This run uses the IHP SG13G2 PDK with a modified .lib file. The gates' delay, capacitance and power values were changed, so the results differ from those of the original IHP SG13G2. The other PDK files (.lef, .gds, wire RC) are unchanged.

## config.mk

```make
export PLATFORM = ihp-sg13g2
export DESIGN_NAME = lcd_page_sched
export DESIGN_NICKNAME = d
export VERILOG_FILES = /design/src/rtl/lcd_page_sched_pkg.sv /design/src/rtl/lcd_page_prio.sv /design/src/rtl/lcd_page_sched.sv
export SDC_FILE = /design/constraint.sdc
export NUM_CORES = 1
export LEC_CHECK = 0
export ABC_AREA = 1
export BUFFER_PORTS_ARGS = -buffer_cell sg13g2_buf_2
export CORE_AREA = 22 22 85 88
export DETAILED_ROUTE_END_ITERATION = 7
export DIE_AREA = 0 0 107 110
export LIB_FILES = /design/modified/sg13g2_stdcell_typ_1p20V_25C.lib
export PLACE_DENSITY = 0.55
export SYNTH_ARGS = -nofsm -noshare
export SYNTH_HDL_FRONTEND = slang
export SYNTH_SLANG_ARGS = --single-unit
export TNS_END_PERCENT = 20
```

## constraint.sdc

```tcl
create_clock -name clk -period 1.1 [get_ports clk]
set_input_delay 0.33 -clock clk [delete_from_list [all_inputs] [get_ports clk]]
set_output_delay 0.33 -clock clk [all_outputs]
set_load 0.01 [all_outputs]
```

## src/rtl/lcd_page_sched_pkg.sv

```systemverilog
// Shared definitions for the LCD page scheduler and the LCD writer:
// page codes, scheduler states, request vector layout and priority ranking.
package lcd_page_sched_pkg;

    localparam logic [2:0] PG_CLOCK = 3'd0;
    localparam logic [2:0] PG_EDIT  = 3'd1;
    localparam logic [2:0] PG_MENU  = 3'd2;
    localparam logic [2:0] PG_PROG  = 3'd3;
    localparam logic [2:0] PG_OVER  = 3'd4;
    localparam logic [2:0] PG_RING  = 3'd5;
    localparam logic [2:0] PG_TOAST = 3'd6;
    localparam logic [2:0] PG_BLANK = 3'd7;

    typedef enum logic [1:0] {
        WAIT_INIT,
        ISSUE,
        BUSY,
        ABORT
    } sched_state_t;

    typedef struct packed {
        logic ring;
        logic over;
        logic toast;
        logic prog;
        logic edit;
        logic menu;
    } page_req_t;

    // BLANK is the off-phase of a blinking RING page, so it ranks with RING.
    function automatic logic [2:0] page_rank(input logic [2:0] pg);
        case (pg)
            PG_CLOCK: page_rank = 3'd0;
            PG_MENU:  page_rank = 3'd1;
            PG_EDIT:  page_rank = 3'd2;
            PG_PROG:  page_rank = 3'd3;
            PG_TOAST: page_rank = 3'd4;
            PG_OVER:  page_rank = 3'd5;
            default:  page_rank = 3'd6;
        endcase
    endfunction

    function automatic logic is_ring_group(input logic [2:0] pg);
        return (pg == PG_RING) || (pg == PG_BLANK);
    endfunction

endpackage

```

## src/rtl/lcd_page_prio.sv

```systemverilog
// Combinational priority encoder: active page requests to the winning page
// code and its rank. CLOCK wins when nothing else is requested.
module lcd_page_prio
    import lcd_page_sched_pkg::*;
(
    input  logic [5:0] req,
    output logic [2:0] winner,
    output logic [2:0] rank
);

    page_req_t r;
    assign r = req;

    // NOTE: every always_comb output gets a default first so no path can infer a latch.
    always_comb begin
        winner = PG_CLOCK;
        if (r.ring)       winner = PG_RING;
        else if (r.over)  winner = PG_OVER;
        else if (r.toast) winner = PG_TOAST;
        else if (r.prog)  winner = PG_PROG;
        else if (r.edit)  winner = PG_EDIT;
        else if (r.menu)  winner = PG_MENU;
        rank = page_rank(winner);
    end

endmodule

```

## src/rtl/lcd_page_sched.sv

```systemverilog
// Page scheduler for the LCD writer: picks the page per frame, preempts for
// alarms, shows a confirmation toast. Optional RING blink: LCD_SCHED_BLINK_EN.
module lcd_page_sched
    import lcd_page_sched_pkg::*;
#(
    parameter int MIN_DWELL    = 2,
    parameter int TOAST_FRAMES = 4
) (
    input  logic       clk,
    input  logic       rst,
    input  logic       init_done,
    input  logic       ring_req,
    input  logic       over_req,
    input  logic       prog_req,
    input  logic       edit_req,
    input  logic       menu_req,
    input  logic       commit,
    input  logic       frame_done,
    output logic [2:0] page,
    output logic       start,
    output logic       abort,
    output logic       busy
);

    localparam int DW_W = (MIN_DWELL < 1) ? 1 : $clog2(MIN_DWELL + 1);
    localparam int TC_W = (TOAST_FRAMES < 1) ? 1 : $clog2(TOAST_FRAMES + 1);

    sched_state_t    state, state_nx;
    logic            start_nx, abort_nx;
    logic [DW_W-1:0] dwell;
    logic [TC_W-1:0] toast_cnt;
    logic            preempted;
    page_req_t       reqs;
    logic [2:0]      winner, win_rank, base_pg, issue_pg;
    logic            page_held, switch_ok, preempt;

    assign reqs = {ring_req, over_req, toast_cnt != '0, prog_req, edit_req, menu_req};

    lcd_page_prio u_prio (
        .req    (reqs),
        .winner (winner),
        .rank   (win_rank)
    );

    // A page whose own request has dropped gives way at the frame boundary.
    always_comb begin
        page_held = 1'b1;
        case (page)
            PG_RING, PG_BLANK: page_held = reqs.ring;
            PG_OVER:           page_held = reqs.over;
            PG_TOAST:          page_held = reqs.toast;
            PG_PROG:           page_held = reqs.prog;
            PG_EDIT:           page_held = reqs.edit;
            PG_MENU:           page_held = reqs.menu;
            default:           page_held = 1'b1;
        endcase
    end

    assign switch_ok = preempted || (win_rank > page_rank(page)) || !page_held
                       || (dwell >= DW_W'(MIN_DWELL));
    assign preempt   = ((winner == PG_RING) || (winner == PG_OVER))
                       && (win_rank > page_rank(page));

    always_comb begin
        base_pg = switch_ok ? winner : page;
        if (base_pg == PG_BLANK) base_pg = PG_RING;
`ifdef LCD_SCHED_BLINK_EN
        issue_pg = (base_pg == PG_RING && page == PG_RING) ? PG_BLANK : base_pg;
`else
        issue_pg = base_pg;
`endif
    end

    always_comb begin
        state_nx = state;
        start_nx = 1'b0;
        abort_nx = 1'b0;
        case (state)
            WAIT_INIT: if (init_done) state_nx = ISSUE;
            ISSUE: begin
                start_nx = 1'b1;
                state_nx = BUSY;
            end
            BUSY: begin
                // A frame that completes in the same cycle needs no abort.
                if (frame_done) begin
                    state_nx = ISSUE;
                end else if (preempt) begin
                    abort_nx = 1'b1;
                    state_nx = ABORT;
                end
            end
            ABORT:   if (frame_done) state_nx = ISSUE;
            default: state_nx = WAIT_INIT;
        endcase
    end

    // NOTE: the reset branch clears every register, including page and counters,
    // so a reset mid-frame drops the frame without any abort pulse.
    always_ff @(posedge clk) begin
        if (!rst) begin
            state     <= WAIT_INIT;
            page      <= PG_CLOCK;
            start     <= 1'b0;
            abort     <= 1'b0;
            busy      <= 1'b0;
            dwell     <= '0;
            toast_cnt <= '0;
            preempted <= 1'b0;
        end else begin
            // NOTE: non-blocking assignments so every register samples pre-edge values.
            state <= state_nx;
            start <= start_nx;
            abort <= abort_nx;

            if (state == ISSUE) begin
                page      <= issue_pg;
                busy      <= 1'b1;
                preempted <= 1'b0;
                if (!(issue_pg == page || (is_ring_group(issue_pg) && is_ring_group(page))))
                    dwell <= '0;
            end

            if ((state == BUSY || state == ABORT) && frame_done) begin
                busy <= 1'b0;
                if (dwell < DW_W'(MIN_DWELL)) dwell <= dwell + 1'b1;
            end

            if (state == BUSY && !frame_done && preempt) preempted <= 1'b1;

            // Reload rather than accumulate on a repeated commit.
            if (commit)
                toast_cnt <= TC_W'(TOAST_FRAMES);
            else if (state == BUSY && frame_done && page == PG_TOAST && toast_cnt != '0)
                toast_cnt <= toast_cnt - 1'b1;
        end
    end

endmodule

```

## ihp-sg13g2_excerpts/config.mk

```make
# From ihp-sg13g2/config.mk (excerpt)
# The design's config.mk overrides what is set with ?=.
export DONT_USE_CELLS += \
sg13g2_lgcp_1 \
sg13g2_sighold \
sg13g2_slgcp_1 \
sg13g2_dfrbp_2
export IO_PLACER_V ?= Metal2
export IO_PLACER_H ?= Metal3
export CORE_MARGIN ?= 17.5
export PLACE_DENSITY ?= 0.65
export MIN_ROUTING_LAYER    ?= Metal2
export MAX_ROUTING_LAYER    ?= Metal5
```

## ihp-sg13g2_excerpts/tech.lef

```lef
# From ihp-sg13g2/lef/sg13g2_tech.lef (excerpt)
LAYER Metal2
  TYPE ROUTING ;
  DIRECTION VERTICAL ;
  PITCH 0.48 ;
  WIDTH 0.20 ;
END Metal2
LAYER Metal3
  TYPE ROUTING ;
  DIRECTION HORIZONTAL ;
  PITCH 0.42 ;
  WIDTH 0.20 ;
END Metal3
LAYER Metal4
  TYPE ROUTING ;
  DIRECTION VERTICAL ;
  PITCH 0.48 ;
  WIDTH 0.20 ;
END Metal4
LAYER Metal5
  TYPE ROUTING ;
  DIRECTION HORIZONTAL ;
  PITCH 0.42 ;
  WIDTH 0.20 ;
END Metal5
# From ihp-sg13g2/lef/sg13g2_stdcell.lef (excerpt)
SITE CoreSite
  CLASS CORE ;
  SIZE 0.48 BY 3.78 ;
END CoreSite
```

## ihp-sg13g2_excerpts/setRC.tcl

```tcl
# From ihp-sg13g2/setRC.tcl (excerpt)
# kohm/um and pF/um, for estimates until the routed wires are extracted.
set_layer_rc -layer Metal2 -resistance 2.53519E-03 -capacitance 1.69121E-04
set_layer_rc -layer Metal3 -resistance 1.54329E-03 -capacitance 1.82832E-04
set_layer_rc -layer Metal4 -resistance 6.31424E-04 -capacitance 1.66454E-04
set_layer_rc -layer Metal5 -resistance 6.84051E-04 -capacitance 8.57431E-05
set_wire_rc -signal -resistance 2.07259E-03 -capacitance 1.73072E-04
set_wire_rc -clock -resistance 2.48603E-03 -capacitance 1.44812E-04
```

## ihp-sg13g2_excerpts/modified/cells.lib

```liberty
/* modified .lib (not the original values) */
/* Excerpt of the modified library that the flow read. Cells: for some kinds of gate, the type with
   the most instances after synthesis of the first run. It also covers part of the worst setup path
   after layout of the first run. Some of that path's arcs have their delay table, with only the
   index points near the path's slews and loads. Where several tables fit an arc's edges, the
   slowest sets its delay; tables that set no delay on this path are left out. Further tables are
   examples, with their first few index points only. Everything else is left out. */
/* /design/modified/sg13g2_stdcell_typ_1p20V_25C.lib (modified) */
library (sg13g2_stdcell_typ_1p20V_25C) {
  delay_model : table_lookup;
  capacitive_load_unit (1,pf);
  leakage_power_unit : "1pW";
  time_unit : "1ns";
  voltage_unit : "1V";
  nom_voltage : 1.2;
  power_lut_template (POWER_7x7ds1) {
    variable_1 : input_transition_time;
    variable_2 : total_output_net_capacitance;
  }
  lu_table_template (TIMING_DELAY_7x7ds1) {
    variable_1 : input_net_transition;
    variable_2 : total_output_net_capacitance;
  }
  power_lut_template (passive_POWER_7x1ds1) {
    variable_1 : input_transition_time;
  }
  cell (sg13g2_a21oi_1) {
    area : 9.072;
    cell_leakage_power : 124.78;
    pin (Y) {
      direction : "output";
      function : "!((A1*A2)+B1)";
      timing () {
        related_pin : "A1";
        timing_sense : negative_unate;
        timing_type : combinational;
        cell_rise (TIMING_DELAY_7x7ds1) {
          index_1 ("0.0186, 0.0966, 0.174");
          index_2 ("0.001, 0.0234, 0.039");
          values ( \
            "0.0422192, 0.160833, 0.241862", \
            "0.065383, 0.190046, 0.271457", \
            "0.0780629, 0.214607, 0.297054" \
          );
        }
      }
      internal_power () {
        related_pin : "B1";
        rise_power (POWER_7x7ds1) {
          index_1 ("0.0186, 0.0966");
          index_2 ("0.001, 0.0234, 0.039");
          values ( \
            "0.00178587, 0.00214219, 0.00210932", \
            "0.00173854, 0.00194401, 0.00198226" \
          );
        }
      }
    }
    pin (A1) {
      direction : "input";
      capacitance : 0.00241114;
      rise_capacitance : 0.00238874;
      fall_capacitance : 0.00243354;
    }
    pin (A2) {
      direction : "input";
      capacitance : 0.00243959;
      rise_capacitance : 0.00247666;
      fall_capacitance : 0.00240253;
    }
    pin (B1) {
      direction : "input";
      capacitance : 0.00230263;
      rise_capacitance : 0.00235904;
      fall_capacitance : 0.00224623;
    }
  }
  cell (sg13g2_and2_1) {
    area : 9.072;
    cell_leakage_power : 189.902;
    pin (X) {
      direction : "output";
      function : "(A*B)";
      timing () {
        related_pin : "A";
        timing_sense : positive_unate;
        timing_type : combinational;
        cell_rise (TIMING_DELAY_7x7ds1) {
          index_1 ("0.0186, 0.0966, 0.174");
          index_2 ("0.001, 0.0234");
          values ( \
            "0.106739, 0.217482", \
            "0.158564, 0.270874", \
            "0.192574, 0.306214" \
          );
        }
      }
    }
    pin (A) {
      direction : "input";
      capacitance : 0.00246628;
      rise_capacitance : 0.00246804;
      fall_capacitance : 0.00246452;
    }
    pin (B) {
      direction : "input";
      capacitance : 0.00246004;
      rise_capacitance : 0.00251181;
      fall_capacitance : 0.00240826;
    }
  }
  cell (sg13g2_buf_2) {
    area : 9.072;
    cell_leakage_power : 223.3;
    pin (X) {
      direction : "output";
      function : "A";
      timing () {
        related_pin : "A";
        timing_sense : positive_unate;
        timing_type : combinational;
        cell_rise (TIMING_DELAY_7x7ds1) {
          index_1 ("0.0186, 0.0966, 0.174");
          index_2 ("0.001, 0.0468");
          values ( \
            "0.0818597, 0.184255", \
            "0.136522, 0.240496", \
            "0.17189, 0.278026" \
          );
        }
      }
    }
    pin (A) {
      direction : "input";
      capacitance : 0.00230495;
      rise_capacitance : 0.00234344;
      fall_capacitance : 0.00226646;
    }
  }
  cell (sg13g2_dfrbpq_1) {
    area : 48.9888;
    cell_leakage_power : 495.201;
    pin (Q) {
      direction : "output";
      function : "IQ";
    }
    pin (CLK) {
      direction : "input";
      capacitance : 0.00229883;
      rise_capacitance : 0.00246456;
      fall_capacitance : 0.00210549;
      internal_power () {
        rise_power (passive_POWER_7x1ds1) {
          index_1 ("0.0186, 0.0966");
          values ( \
            "0.0079537, 0.00767556" \
          );
        }
      }
    }
    pin (D) {
      direction : "input";
      capacitance : 0.00117828;
      rise_capacitance : 0.00116991;
      fall_capacitance : 0.00118667;
    }
    pin (RESET_B) {
      direction : "input";
      capacitance : 0.00422193;
      rise_capacitance : 0.00423017;
      fall_capacitance : 0.00421506;
    }
    ff (IQ,IQN) {
      clear : "RESET_B'";
      clocked_on : "CLK";
      next_state : "D";
    }
  }
  cell (sg13g2_dfrbpq_2) {
    area : 50.8032;
    pin (Q) {
      direction : "output";
      function : "IQ";
      timing () {
        related_pin : "CLK";
        timing_sense : non_unate;
        timing_type : rising_edge;
        cell_rise (TIMING_DELAY_7x7ds1) {
          index_1 ("0.0186, 0.0966");
          index_2 ("0.001, 0.0468");
          values ( \
            "0.192601, 0.275132", \
            "0.235782, 0.318303" \
          );
        }
      }
    }
    pin (CLK) {
      direction : "input";
      capacitance : 0.00230662;
      rise_capacitance : 0.00247263;
      fall_capacitance : 0.00211294;
    }
    pin (D) {
      direction : "input";
      capacitance : 0.00118132;
      rise_capacitance : 0.00117306;
      fall_capacitance : 0.00118959;
    }
    pin (RESET_B) {
      direction : "input";
      capacitance : 0.0042585;
      rise_capacitance : 0.0042671;
      fall_capacitance : 0.00425133;
    }
    ff (IQ,IQN) {
      clear : "RESET_B'";
      clocked_on : "CLK";
      next_state : "D";
    }
  }
  cell (sg13g2_inv_1) {
    area : 5.4432;
    cell_leakage_power : 103.955;
    pin (Y) {
      direction : "output";
      function : "!(A)";
      timing () {
        related_pin : "A";
        timing_sense : negative_unate;
        timing_type : combinational;
        cell_rise (TIMING_DELAY_7x7ds1) {
          index_1 ("0.0966, 0.174");
          index_2 ("0.001, 0.0234, 0.039");
          values ( \
            "0.0545718, 0.174509, 0.236109", \
            "0.0677592, 0.220611, 0.289395" \
          );
        }
      }
    }
    pin (A) {
      direction : "input";
      capacitance : 0.00309685;
      rise_capacitance : 0.00315274;
      fall_capacitance : 0.00304097;
    }
  }
  cell (sg13g2_nand2_1) {
    area : 7.2576;
    cell_leakage_power : 167.366;
    pin (Y) {
      direction : "output";
      function : "!(A*B)";
      internal_power () {
        related_pin : "B";
        rise_power (POWER_7x7ds1) {
          index_1 ("0.0186, 0.0966, 0.174");
          index_2 ("0.001, 0.0234, 0.039");
          values ( \
            "0.00172634, 0.00185691, 0.00183506", \
            "0.00159133, 0.00173643, 0.00174103", \
            "0.00169429, 0.00168186, 0.0017147" \
          );
        }
      }
    }
    pin (A) {
      direction : "input";
      capacitance : 0.00277049;
      rise_capacitance : 0.00281053;
      fall_capacitance : 0.00273045;
    }
    pin (B) {
      direction : "input";
      capacitance : 0.002859;
      rise_capacitance : 0.00297219;
      fall_capacitance : 0.00274579;
    }
  }
  cell (sg13g2_nand3_1) {
    area : 9.072;
    pin (Y) {
      direction : "output";
      function : "!(A*B*C)";
      timing () {
        related_pin : "A";
        timing_sense : negative_unate;
        timing_type : combinational;
        cell_fall (TIMING_DELAY_7x7ds1) {
          index_1 ("0.0186, 0.0966, 0.174");
          index_2 ("0.001, 0.0234");
          values ( \
            "0.0496404, 0.203675", \
            "0.0784453, 0.245302", \
            "0.0967655, 0.285132" \
          );
        }
      }
    }
    pin (A) {
      direction : "input";
      capacitance : 0.00276458;
      rise_capacitance : 0.00279911;
      fall_capacitance : 0.00273005;
    }
    pin (B) {
      direction : "input";
      capacitance : 0.00288911;
      rise_capacitance : 0.00299031;
      fall_capacitance : 0.00278791;
    }
    pin (C) {
      direction : "input";
      capacitance : 0.00286;
      rise_capacitance : 0.00297624;
      fall_capacitance : 0.00274377;
    }
  }
  cell (sg13g2_nor2_1) {
    area : 7.2576;
    cell_leakage_power : 148.433;
    pin (Y) {
      direction : "output";
      function : "!(A+B)";
    }
    pin (A) {
      direction : "input";
      capacitance : 0.00352719;
      rise_capacitance : 0.00349413;
      fall_capacitance : 0.00356025;
    }
    pin (B) {
      direction : "input";
      capacitance : 0.00338611;
      rise_capacitance : 0.00347161;
      fall_capacitance : 0.00330059;
    }
  }
  cell (sg13g2_nor2b_2) {
    area : 12.7008;
    pin (Y) {
      direction : "output";
      function : "!(A+!B_N)";
      timing () {
        related_pin : "B_N";
        timing_sense : positive_unate;
        timing_type : combinational;
        cell_rise (TIMING_DELAY_7x7ds1) {
          index_1 ("0.0186, 0.0966");
          index_2 ("0.001, 0.0468");
          values ( \
            "0.109195, 0.297435", \
            "0.162052, 0.350457" \
          );
        }
      }
    }
    pin (A) {
      direction : "input";
      capacitance : 0.00657911;
      rise_capacitance : 0.00676046;
      fall_capacitance : 0.00639778;
    }
    pin (B_N) {
      direction : "input";
      capacitance : 0.00310935;
      rise_capacitance : 0.00316102;
      fall_capacitance : 0.00305767;
    }
  }
  cell (sg13g2_o21ai_1) {
    area : 9.072;
    cell_leakage_power : 173.497;
    pin (Y) {
      direction : "output";
      function : "!((A1+A2)*B1)";
      timing () {
        related_pin : "A1";
        timing_sense : negative_unate;
        timing_type : combinational;
        cell_rise (TIMING_DELAY_7x7ds1) {
          index_1 ("0.0186, 0.0966, 0.174");
          index_2 ("0.001, 0.0234, 0.039");
          values ( \
            "0.0922413, 0.308605, 0.456758", \
            "0.131581, 0.353324, 0.501867", \
            "0.15716, 0.391596, 0.540683" \
          );
        }
      }
    }
    pin (A1) {
      direction : "input";
      capacitance : 0.00357384;
      rise_capacitance : 0.00367203;
      fall_capacitance : 0.00347566;
    }
    pin (A2) {
      direction : "input";
      capacitance : 0.00354104;
      rise_capacitance : 0.00373919;
      fall_capacitance : 0.00334288;
    }
    pin (B1) {
      direction : "input";
      capacitance : 0.00340221;
      rise_capacitance : 0.0034976;
      fall_capacitance : 0.00330682;
    }
  }
  cell (sg13g2_tiehi) {
    area : 7.2576;
    cell_leakage_power : 104.519;
    pin (L_HI) {
      direction : "output";
      function : "1";
    }
  }
  cell (sg13g2_xnor2_1) {
    area : 14.5152;
    cell_leakage_power : 407.063;
    pin (Y) {
      direction : "output";
      function : "!(A^B)";
      timing () {
        related_pin : "B";
        timing_sense : positive_unate;
        timing_type : combinational;
        when : "A";
        cell_fall (TIMING_DELAY_7x7ds1) {
          index_1 ("0.0966, 0.174, 0.3294");
          index_2 ("0.001, 0.0234, 0.039");
          values ( \
            "0.106037, 0.201573, 0.266692", \
            "0.127243, 0.223959, 0.289056", \
            "0.157646, 0.257054, 0.321984" \
          );
        }
      }
    }
    pin (A) {
      direction : "input";
      capacitance : 0.00517205;
      rise_capacitance : 0.00520258;
      fall_capacitance : 0.00514151;
    }
    pin (B) {
      direction : "input";
      capacitance : 0.00468125;
      rise_capacitance : 0.00470084;
      fall_capacitance : 0.00466165;
    }
  }
}
```

# results with the modified .lib
* Word-level counts from Yosys, hierarchy flattened *
Cells that the tools add are included.

word-level totals
  bits in registers = 14
  latch bits = 0
  bits in writable memories = 0
  bits in read-only memories = 0
  input bits = 10
  word-level logic and storage cells = 94
  memories kept = 0

cells by class
  add/subtract/negate cells = 2
  multiply operators = 0
  divide/modulo/power cells = 0
  order comparisons = 3
  equal/unequal tests = 23
  shift-type cells = 0
  mux-type cells = 26
  bitwise logic cells = 2
  reduce and logical (&&, ||, !) cells = 29

operators with widths
  cell                 number
  $pmux 3 s6           2
  $eq 3x3->1 const B   10
  $mux 3               9
  $mux 2               9
  $eq 3x2->1 const B   4
  $logic_and 1x1->1    8
  $logic_or 1x1->1     8
  $pmux 2 s4           1
  $eq 3x1->1 const B   2
  $logic_not 3->1      2
  $pmux 1 s6           1
  $reduce_or 2->1      3
  $eq 2x2->1 const B   2
  $mux 1               4
  $ne 2x2->1 const B   2
  $reduce_bool 2->1    2
  $eq 3x3->1           1
  $gt 3x3->1           1
  $ne 3x3->1 const B   1
  $reduce_and 3->1     1
  $reduce_bool 3->1    1
  $reduce_or 3->1      1
  $sub 3x1->3 const B  1
  $add 2x1->2 const B  1
  other kinds (6)      8

* Depth between registers and ports, before layout *
Gate-level depths: netlist of the first run.

  word-level depth = 23
  depth in mapped cells = 11

* Hierarchy *
From an unflattened synthesis of the first run, not the netlist that was laid out.

unflattened totals
  cell total of the unflattened synthesis = 150
  area total of the unflattened synthesis = 1881.5 um^2

by module, submodules not included
  module          instances  cells each  area an instance (um^2)
  lcd_page_sched  1          130         1701.9
  lcd_page_prio   1          20          179.6

* Worst setup path before layout of the first run *
No wires, ideal clock.

  path type = in2reg
  from = in frame_done
  to = reg toast_cnt[1]
  setup time = 143 ps
  arrival time = 963 ps
  data required time = 957 ps
  path slack = -6 ps
  cell stages on the path = 7
  buffers on the path = 0
  path through = nand2_2 -> nor2b_2 -> nand4_1 -> inv_1 -> nand3_1 -> xnor2_1 -> nor2_1

on the way
  cells in the longest elaborated chain, start to end = 3

ends and longest elaborated chain
  element                         line                   RTL
  from (decl)                     lcd_page_sched.sv:18   input logic frame_done,
  $logic_and 1x1->1 (3 in a row)  lcd_page_sched.sv:134  else if (state == BUSY && frame_done && page == PG_TOAST && toast_cnt != '0)
  to (signal assigned)            lcd_page_sched.sv:133  toast_cnt <= TC_W'(TOAST_FRAMES);
  to (signal assigned)            lcd_page_sched.sv:135  toast_cnt <= toast_cnt - 1'b1;
  to (decl)                       lcd_page_sched.sv:31   logic [TC_W-1:0] toast_cnt;

No other way between the ends.
A chain may end at the register's enable or synchronous reset.

* Worst setup path in the final report of the first run *
  from = reg page[1]
  to = reg toast_cnt[1]

on the way
  cells in the longest elaborated chain, start to end = 3

ends and longest elaborated chain
  element                         line                   RTL
  from (decl)                     lcd_page_sched.sv:19   output logic [2:0] page,
  from (signal assigned)          lcd_page_sched.sv:117  page <= issue_pg;
  $eq 3x3->1                      lcd_page_sched.sv:134
  $logic_and 1x1->1 (2 in a row)  lcd_page_sched.sv:134

No other way between the ends.

* Use of the excerpt's cells after synthesis of the first run *
cells by type
  cell             number  area (um^2)
  inv_1            14      76.2
  a21oi_1          13      117.9
  nand2_1          13      94.3
  dfrbpq_1         11      538.9
  o21ai_1          6       54.4
  nand3_1          4       36.3
  nor2_1           4       29.0
  nor2b_2          2       25.4
  xnor2_1          1       14.5
  and2_1           1       9.1
  buf_2            1       9.1
  tiehi            1       7.3
  other types (7)  10      96.2
  total            81      1108.6

* Slew, load and delay along the final worst setup path of the first run *
With extracted wires. A load is pins plus wire; the timer also models wire resistance, so a delay can differ from the table's value at that load.

launch
  path type = reg2reg
  clock arrival at the launching flip-flop = 0.2449 ns

arc by arc
  cell      arc       edge in and out  input wire delay (ns)  slew at the input (ns)  fanout  load capacitance (pF)  cell delay (ns)  arrival at the output (ns)
  dfrbpq_2  CLK to Q  rise to rise     0.0000                 0.0957                  4       0.0178                 0.2656           0.5105
  nor2b_2   B_N to Y  rise to rise     0.0001                 0.0561                  1       0.0040                 0.1469           0.6575
  nand4_1   A to Y    rise to fall     0.0000                 0.0576                  2       0.0066                 0.1311           0.7887
  inv_1     A to Y    fall to rise     0.0001                 0.1243                  1       0.0034                 0.0735           0.8623
  nand3_1   A to Y    rise to fall     0.0000                 0.0569                  2       0.0085                 0.1172           0.9795
  xnor2_1   B to Y    fall to fall     0.0001                 0.1071                  1       0.0053                 0.1274           1.1070
  nor2_1    B to Y    fall to rise     0.0001                 0.0539                  1       0.0030                 0.0809           1.1879

end of the path
  arrival time = 1.1879 ns
  data required time = 1.1922 ns
  path slack = 0.0043 ns

# results with the modified .lib
==> flow_summary_export.csv, run 1 <==
group,metric,value,unit
critical_path,r2r_setup_slack,0.004,ns
placement,hpwl,1700,µm
power,sw_frac_of_total,21.8,%
critical_path,required,1.19,ns
sta,fin_crit,1.10,ns
grt,grt_pass1_vias,605,
sta,final_max_slew_viol_count,0,
critical_path,critical_path.max_stage_delay,0.27,ns
floorplanning,row_count,17,
floorplanning,die_x,107,µm
synth,synth-seq-cells,11,
sta,setup_viol,0,
run_status,status,"finished clean",
clock_network,cts_tree,"done",
sta,rsz0062_at_grt,"true",
critical_path,crit_chain,"nor2b_2, nand4_1, inv_1, nand3_1, xnor2_1, nor2_1",
placement,place_ws,-0.139,ns
critical_path,worst_setup_path_start_kind,"flop",
sta,relSlewSlack,92.3,%
grt,grt.overflow.total,0,
power,p_leak,281,nW
power,p_comb_share,15.7,%
cells_and_area,stdcell_count,125,
clock_network,clkLatencyLatePin,0.24,ns
routing,wl,2240,µm
critical_path,path_buf_inv,1,
synth,ys_types,19,
cells_and_area,design_area,0.00150,mm²
critical_path,slowest_stage,"dfrbpq_2",
job,maxCapViolCount,0,
power,powerDensity,456,mW/mm²
critical_path,r2r_start,"page[1]$_SDFFE_PN0P_",
power,clock_power_share,22.2,%
sta,setup_slack,0.00428,ns
synth,ys_seq_area_share,48.6,%
routing,wl_per_cell,17.9,µm
floorplanning,coreArea,0.00404,mm²
clock_network,cts_made_buffers,3,
synth,syn_avg_cell_area,13.7,µm²
sta,finalCritPeriodShare,99.6,%
power,p_total,0.684,mW
critical_path,crit_path_max_fanout,4,
grt,grt_pass1_wl,3410,µm
synth,yosysWarnings,1,
clock_network,cts_hold_buffers,0,
grt,grt_start_max_net_pins,8,
critical_path,path_class,"reg -> reg",
floorplanning,die_h,110,µm
clock_network,cts_max_path_buffers,2,
cells_and_area,drive_gt1_share,32.0,%
min_path,min_to,"toast_cnt[2]$_SDFFE_PN0P_",
power,power.internal,0.534,mW
floorplanning,dieArea,0.0118,mm²
sta,hold_viol_final,0,
routing,ant_nets,0,
routing,drc,0,
placement,placed_cells,113,
clock_network,clk_pin_slew_worst_paths,0.10,ns
floorplanning,nWellTaps,0,
min_path,min_path_cells,3,
sta,drv_fanout,0,
clock_network,cts_max_level,1,
clock_network,cts-root-buf,"buf_2",
sta,tightestPinTransition,0.194,ns
synth,synth.top_cells.by_area,"dfrbpq_1, a21oi_1, nand2_1",
cells_and_area,final_nets,136,
grt,grt_usage,2.71,%
critical_path,cp.depth,6,
min_path,hold_start,"commit",
placement,port_buffers,15,
cells_and_area,area_growth,35.2,%
routing,vias,604,
routing,via_per_inst,4.83,
clock_network,clock_sinks,11,
synth,netlist.area_leader.share,48.6,%
cells_and_area,antenna_cells,0,
critical_path,r2r-end,"toast_cnt[1]$_SDFFE_PP0P_",
synth,syn-cell-area,0.00111,mm²
power,seqPwrFrac,62.1,%
power,p_sw,0.149,mW
critical_path,critPathTopFamily,"simple AND/OR/NAND/NOR gates",
placement,dpl-instance-area,0.00137,mm²
sta,fmaxAchievable,913,MHz
critical_path,r2r_cells,6,
sta,skew,0.0147,ns
routing,dr.pass1.iters,4,
synth,netlist_instances,81,
synth,yosysTopAreaCell,"dfrbpq_1",
critical_path,arrival,1.19,ns
placement,finalWeightedCongestion,0.472,
floorplanning,num_io_pins,16,
cells_and_area,final_core_util,37.1,%
routing,drt-initial-drc-count,50,
grt,antenna_found_initial,0,
min_path,hold_path.class,"in -> reg",
critical_path,critPathCaptureType,"flop",
power,vdd_drop_max,0.00176,V
floorplanning,initial_utilization,27.4,%
-- timing repair --
action,CTS,global route
pin swaps,0,2
setup endpoints to repair,4,6
resized for setup,3,10
setup buffers,1,7
-- sequential cells by signal, indices dropped and copies added, names as in the netlist --
| signal | cells |
|---|---|
| state | 2 |
| start | 1 |
| toast_cnt | 3 |
| busy | 1 |
| abort | 1 |
| page | 3 |
-- routing by layer --
layer   vias to the layer above  global-route usage, %  routed length (µm)
Metal2                      260                   6.66                1320
Metal5                        -                      0                   0
Metal1                      340                      -                   -
Metal4                        0                      0                  15
Metal3                        4                   4.43                 908
-- synthesized netlist by cell type --
cell type / number
inv_1: 14
a21oi_1: 13
nand2_1: 13
dfrbpq_1: 11
o21ai_1: 6
nand3_1: 4
nor2_1: 4
inv_2: 3
nand2_2: 2
nor2b_2: 2
a21o_1: 1
and2_1: 1
buf_2: 1
nand2b_1: 1
nand4_1: 1
nor2_2: 1
nor3_1: 1
tiehi: 1
xnor2_1: 1
-- tightest hold or removal path, stage by stage --
cell	delay (ns)
buf_2	0.08
inv_1	0.06
a21oi_1	0.06
-- layout make-up --
type / count / area (µm²)
clock buffers: 4 / 36.3
fillers: 286 / 2540
inverters: 17 / 103
multi-input cells: 51 / 475
flip-flops and latches: 11 / 550
tie cells: 11 / 79.8
repair buffers: 31 / 254
-- power by group through the flow --
| stage | Clock, mW | Sequential, mW | Combinational, mW |
|---|---|---|---|
| 6_report | 0.152 | 0.425 | 0.108 |
| 5_1_grt | 0.176 | 0.426 | 0.122 |
| 4_1_cts | 0.162 | 0.423 | 0.0990 |
| 3_5_place_dp | 0 | 0.432 | 0.0967 |
| 3_3_place_gp | 0 | 0.432 | 0.0962 |
| 2_1_floorplan | 0 | 0.433 | 0.0501 |
-- logic make-up after synthesis --
kind of cell	Yosys count	synth area share, %
and+or+nand+nor	30	23.1
AOI/OAI and AO/OA	20	16.7
buffers and inverters	18	9.66
DFF	11	48.6
xor gates and xnor gates	1	1.31
other	1	0.655
-- placed cells by master, fill, tap and decap left out --
cell       n
buf_2     20
buf_1     15
inv_1     13
a21oi_1   12
tiehi     11
nand2_1    9
nand2_2    6
o21ai_1    6
dfrbpq_2   6
dfrbpq_1   5
nand3_1    4
nor2_1     4
inv_2      3
nor2b_2    2
nand4_1    1
inv_4      1
xnor2_1    1
a21oi_2    1
nor2_2     1
a21o_1     1
nand2b_1   1
and2_1     1
nor3_1     1
-- worst max-delay path by stage --
stage,start,to
2_1_floorplan,frame_done,toast_cnt[1]$_SDFFE_PP0P_
3_5_place_dp,frame_done,toast_cnt[1]$_SDFFE_PP0P_
6_report,page[1]$_SDFFE_PN0P_,toast_cnt[1]$_SDFFE_PP0P_
3_3_place_gp,frame_done,toast_cnt[1]$_SDFFE_PP0P_
5_1_grt,page[1]$_SDFFE_PN0P_,toast_cnt[1]$_SDFFE_PP0P_
4_1_cts,page[1]$_SDFFE_PN0P_,toast_cnt[1]$_SDFFE_PP0P_
-- stage by stage --
stage / hold WS, ns / TNS (ns)
2_1_floorplan: 0.320 / -0.00572
3_3_place_gp: 0.332 / -0.396
3_5_place_dp: 0.327 / -0.479
4_1_cts: 0.281 / -0.00205
5_1_grt: 0.289 / -0.272
6_report: 0.307 / 0
(Power assumes the default switching activity.)
==> run 2: changes to the inputs <==
BUFFER_PORTS_ARGS = -buffer_cell sg13g2_buf_4   (was -buffer_cell sg13g2_buf_2)
TNS_END_PERCENT = 30   (was 20)
# results with the modified .lib
==> run 2 against run 1 <==
  * Clock-buffer cell count did not move
  * Clock power shrank 3%
  * Maximum frequency up 2.5%
  * Core utilization rose by 2.7 points
  * First-iteration DRC count shrank 62%
  * Non-clock buffer count increased by 3
  * Sequential cell count did not move
  * Die area stayed put
  * Highest routed layer unchanged
==> flow_summary_export.csv, run 2 (synthesis results as in run 1) <==
group,metric,value,unit
run_status,status,"finished clean",
floorplanning,num_io_pins,16,
cells_and_area,final_nets,139,
clock_network,cts_made_buffers,3,
grt,grt_usage,2.75,%
min_path,hold_path.class,"in -> reg",
grt,antenna_found_initial,0,
placement,port_buffers,15,
clock_network,clk_pin_slew_worst_paths,0.09,ns
sta,hold_viol_final,0,
critical_path,r2r_setup_slack,0.03,ns
critical_path,arrival,1.16,ns
critical_path,cp-endpoint,"toast_cnt[1]$_SDFFE_PP0P_",
critical_path,r2r_start,"page[1]$_SDFFE_PN0P_",
critical_path,r2r_cells,6,
clock_network,cts_max_path_buffers,2,
clock_network,clkLatencyLatePin,0.24,ns
critical_path,worst_setup_path_start_kind,"flop",
floorplanning,dieArea,0.0118,mm²
routing,dr.pass1.iters,4,
critical_path,required,1.19,ns
clock_network,cts_tree,"done",
routing,drt-initial-drc-count,19,
floorplanning,nWellTaps,0,
sta,final_max_slew_viol_count,0,
sta,skew,0.0120,ns
clock_network,cts_hold_buffers,0,
grt,grt_start_max_net_pins,8,
cells_and_area,multiInputGateArea,484,µm²
sta,setup_viol,0,
cells_and_area,drive_gt1_share,31.3,%
cells_and_area,layout_commonest_cell,"buf_1",
cells_and_area,reg_top3,"page (3), toast_cnt (3), state (2)",
sta,tightestPinTransition,0.189,ns
placement,hpwl,1730,µm
clock_network,cts-root-buf,"buf_2",
power,powerDensity,434,mW/mm²
critical_path,timing.critical_path.from,"page[1]$_SDFFE_PN0P_",
clock_network,cts_max_level,1,
floorplanning,die_x,107,µm
cells_and_area,final_core_util,39.8,%
min_path,min_path_cells,3,
routing,vias,590,
cells_and_area,area_growth,45.0,%
placement,finalWeightedCongestion,0.472,
floorplanning,initial_utilization,27.4,%
sta,fin_tns_setup,0,ns
floorplanning,row_count,17,
routing,via_per_inst,4.61,
power,p_leak,269,nW
sta,fmaxAchievable,935,MHz
sta,rsz0062_at_grt,"true",
critical_path,path_class,"reg -> reg",
routing,wl,2110,µm
cells_and_area,design_area,0.00161,mm²
critical_path,crit_path_max_fanout,5,
sta,finalCritPeriodShare,97.2,%
routing,ant_nets,0,
sta,relSlewSlack,92.5,%
clock_network,clock_sinks,11,
sta,holdWs,0.320,ns
critical_path,critPathCaptureType,"flop",
critical_path,r2r-end,"toast_cnt[1]$_SDFFE_PP0P_",
job,maxCapViolCount,0,
grt,grt_pass1_wl,3360,µm
floorplanning,coreArea,0.00404,mm²
cells_and_area,antenna_cells,0,
sta,fin_crit,1.07,ns
placement,dpl-instance-area,0.00146,mm²
cells_and_area,mostFrequentLayoutCells,"buf_1, buf_4, inv_1",
cells_and_area,fillers,285,
grt,grt.overflow.total,0,
grt,grt_pass1_vias,594,
routing,drc,0,
sta,drv_fanout,0,
floorplanning,die_h,110,µm
cells_and_area,final-seq-area,548,µm²
routing,wl_per_cell,16.5,µm
power,vdd_drop_max,0.00229,V
-- run 2: how the worst min path moves through the flow --
| stage | startpoint | to |
|---|---|---|
| after detailed placement | busy$_SDFFE_PP0P_ | busy$_SDFFE_PP0P_ |
| after global routing | commit | toast_cnt[2]$_SDFFE_PN0P_ |
| final | commit | toast_cnt[2]$_SDFFE_PN0P_ |
| after global placement | busy$_SDFFE_PP0P_ | busy$_SDFFE_PP0P_ |
| after floorplan | toast_cnt[2]$_SDFFE_PN0P_ | toast_cnt[2]$_SDFFE_PN0P_ |
| after CTS | commit | toast_cnt[2]$_SDFFE_PN0P_ |
-- run 2: what timing repair did --
item / CTS / global route
setup buffers: 2 / 7
pin swaps: 0 / 3
gates resized for setup: 2 / 12
setup endpoints to repair: 3 / 7
-- run 2: area by class of cell --
cell class	instances	share of cell area (%)
Multi-Input combinational cell	51	30.1
Tie cell	11	4.97
Inverter	17	6.43
Clock buffer	4	2.26
Timing Repair Buffer	34	22.1
Sequential cell	11	34.1
-- run 2: critical path, cell delays in order, from the launching register on --
cell      delay (ns)
dfrbpq_2        0.27
nor2b_2         0.15
nand4_1         0.13
inv_1           0.07
nand3_1         0.11
xnor2_1         0.12
nor2_1          0.07
-- run 2: routing by layer --
layer	track usage, %	wire, µm
Metal3	4.59	894
Metal4	0	26
Metal2	6.62	1190
Metal5	0	0
-- run 2: where the power goes --
| part | internal [mW] | total, mW | switching [mW] |
|---|---|---|---|
| clock | 0.0761 | 0.147 | 0.0709 |
| combinational | 0.0644 | 0.126 | 0.0616 |
| sequential | 0.411 | 0.425 | 0.0140 |
| total | 0.551 | 0.698 | 0.147 |
-- run 2: stage by stage --
step                      power (mW)  setup WS [ns]  instances
final                          0.698         0.0310        128
after global routing           0.740        -0.0889        128
after CTS                      0.695       -0.00126        121
after detailed placement       0.546         -0.151        115
after global placement         0.545         -0.126        115
after floorplan                0.483       -0.00572         91
==> run 3: changes to the inputs <==
CTS_BUF_LIST = sg13g2_buf_16   (was unset)
# results with the modified .lib
==> run 3 against run 2 <==
  * Die area is the same
  * Setup slack gained 0.013 ns
  * Via count shrank 0.51%
  * Sequential cell count is the same
  * Critical path depth grew 2
  * Critical path type is now in -> reg
  * Highest routed layer unchanged
==> flow_summary_export.csv, run 3 (synthesis results as in run 1) <==
group,metric,value,unit
power,power.internal,0.906,mW
grt,metal2_usage,6.82,%
grt,grt_start_max_net_pins,8,
critical_path,slowest_stage,"nand4_1",
floorplanning,die_x,107,µm
cells_and_area,reg_top3,"page (3), toast_cnt (3), state (2)",
grt,metal3_usage,4.36,%
clock_network,cts_made_buffers,3,
floorplanning,nWellTaps,0,
power,p_comb_share,11.8,%
floorplanning,coreArea,0.00404,mm²
grt,antenna_found_initial,0,
sta,final_max_slew_viol_count,0,
power,sw_frac_of_total,16.9,%
placement,finalWeightedCongestion,0.472,
clock_network,clock_sinks,11,
clock_network,cts_tree,"done",
placement,hpwl,1730,µm
critical_path,crit_chain,"buf_4, nand2_2, nor2b_2, nand4_1, inv_1, nand3_1, xnor2_1, nor2_1",
critical_path,crit_path_max_fanout,2,
clock_network,cts-root-buf,"buf_16",
cells_and_area,drive_gt1_share,31.0,%
cells_and_area,fillers,274,
sta,hold_viol_final,0,
critical_path,worst_setup_path_start_kind,"primary input",
sta,rsz0062_at_grt,"true",
floorplanning,die_h,110,µm
cells_and_area,antenna_cells,0,
routing,ant_nets,0,
grt,top_usage_layer,"Metal2",
routing,drt-initial-drc-count,27,
power,p_leak,265,nW
routing,wl,2110,µm
sta,finalCritPeriodShare,96.0,%
clock_network,clk_pin_slew_worst_paths,0.03,ns
cells_and_area,final_nets,137,
critical_path,critical_path.max_stage_delay,0.14,ns
sta,fmaxAchievable,947,MHz
floorplanning,dieArea,0.0118,mm²
grt,grt_usage,2.73,%
routing,dr.pass1.iters,4,
clock_network,cts_max_level,1,
floorplanning,initial_utilization,27.4,%
routing,drc,0,
routing,vias,587,
sta,tightestPinTransition,0.189,ns
sta,fin_crit,1.06,ns
grt,grt_pass1_wl,3360,µm
floorplanning,row_count,17,
sta,drv_fanout,0,
sta,setup_viol,0,
clock_network,cts_hold_buffers,0,
sta,setup_slack,0.0443,ns
critical_path,critPathCaptureType,"flop",
run_status,status,"finished clean",
floorplanning,num_io_pins,16,
grt,metal4_usage,0,%
critical_path,arrival,1.09,ns
placement,place_ws,-0.151,ns
sta,skew,0.00113,ns
min_path,hold_path.class,"reg -> reg",
routing,wl_per_cell,16.7,µm
power,clock_power_share,49.0,%
routing,via_per_inst,4.66,
placement,port_buffers,15,
power,powerDensity,642,mW/mm²
power,seqPwrFrac,39.3,%
sta,relSlewSlack,92.5,%
clock_network,cts_max_path_buffers,2,
grt,grt.overflow.total,0,
power,p_total,1.09,mW
job,maxCapViolCount,0,
cells_and_area,area_growth,53.2,%
critical_path,required,1.13,ns
critical_path,path_class,"in -> reg",
cells_and_area,final_core_util,42.0,%
power,vdd_drop_max,0.00242,V
cells_and_area,mostFrequentLayoutCells,"buf_4, buf_1, inv_1",
grt,grt_pass1_vias,596,
power,p_sw,0.184,mW
clock_network,clkLatencyLatePin,0.18,ns
sta,holdWs,0.339,ns
-- run 3: power groups by stage --
stage	combinational, mW	clock (mW)	sequential, mW
global placement	0.112	0	0.433
CTS	0.115	0.545	0.429
global route	0.145	0.560	0.431
floorplan	0.0501	0	0.433
finish	0.128	0.534	0.428
detailed placement	0.113	0	0.433
-- run 3: layout make-up --
| type | instances | area (µm²) | share of cell area, % |
|---|---|---|---|
| repair buffers | 32 | 345 | 20.3 |
| clock buffers | 3 | 136 | 8.01 |
| inverters | 17 | 103 | 6.09 |
| tie cells | 11 | 79.8 | 4.70 |
| clock inverters | 1 | 5.44 | 0.321 |
| multi-input cells | 51 | 484 | 28.5 |
| flip-flops and latches | 11 | 544 | 32.1 |
-- run 3: critical path: cells and delay by family --
family	cells	cell delay [ns]
simple gates	5	0.47
buf+inv	2	0.18
xor+xnor	1	0.12
-- run 3: path summary, 6_finish.rpt --
| check | slack [ns] | to | from | depth (start not counted) |
|---|---|---|---|---|
| hold reg to reg | 0.34 | busy$_SDFFE_PP0P_ | busy$_SDFFE_PP0P_ | 2 |
| setup / recovery | 0.04 | toast_cnt[1]$_SDFFE_PP0P_ | frame_done | 8 |
| hold / removal | 0.34 | busy$_SDFFE_PP0P_ | busy$_SDFFE_PP0P_ | 2 |
| setup reg to reg | 0.05 | toast_cnt[1]$_SDFFE_PP0P_ | toast_cnt[2]$_SDFFE_PN0P_ | 7 |
-- run 3: layer usage --
| metal | vias up | wire length, µm | share of wire (%) |
|---|---|---|---|
| Metal1 | 341 | - | - |
| Metal2 | 240 | 1220 | 58 |
| Metal3 | 6 | 886 | 42 |
| Metal4 | 0 | 7 | 0.33 |
| Metal5 | - | 0 | 0 |
-- run 3: per-stage QoR --
stage          instances  setup TNS [ns]  instance area (µm²)
2_1_floorplan         91        -0.00572                 1180
3_3_place_gp         115          -0.427                 1460
3_5_place_dp         115          -0.536                 1460
4_1_cts              120               0                 1610
5_1_grt              126          -0.276                 1700
6_report             126               0                 1700
-- run 3: repair_timing --
action,CTS,global route
setup endpoints to repair,3,6
pin swaps,0,6
setup buffers,1,6
gates resized for setup,1,13
cloned,0,0
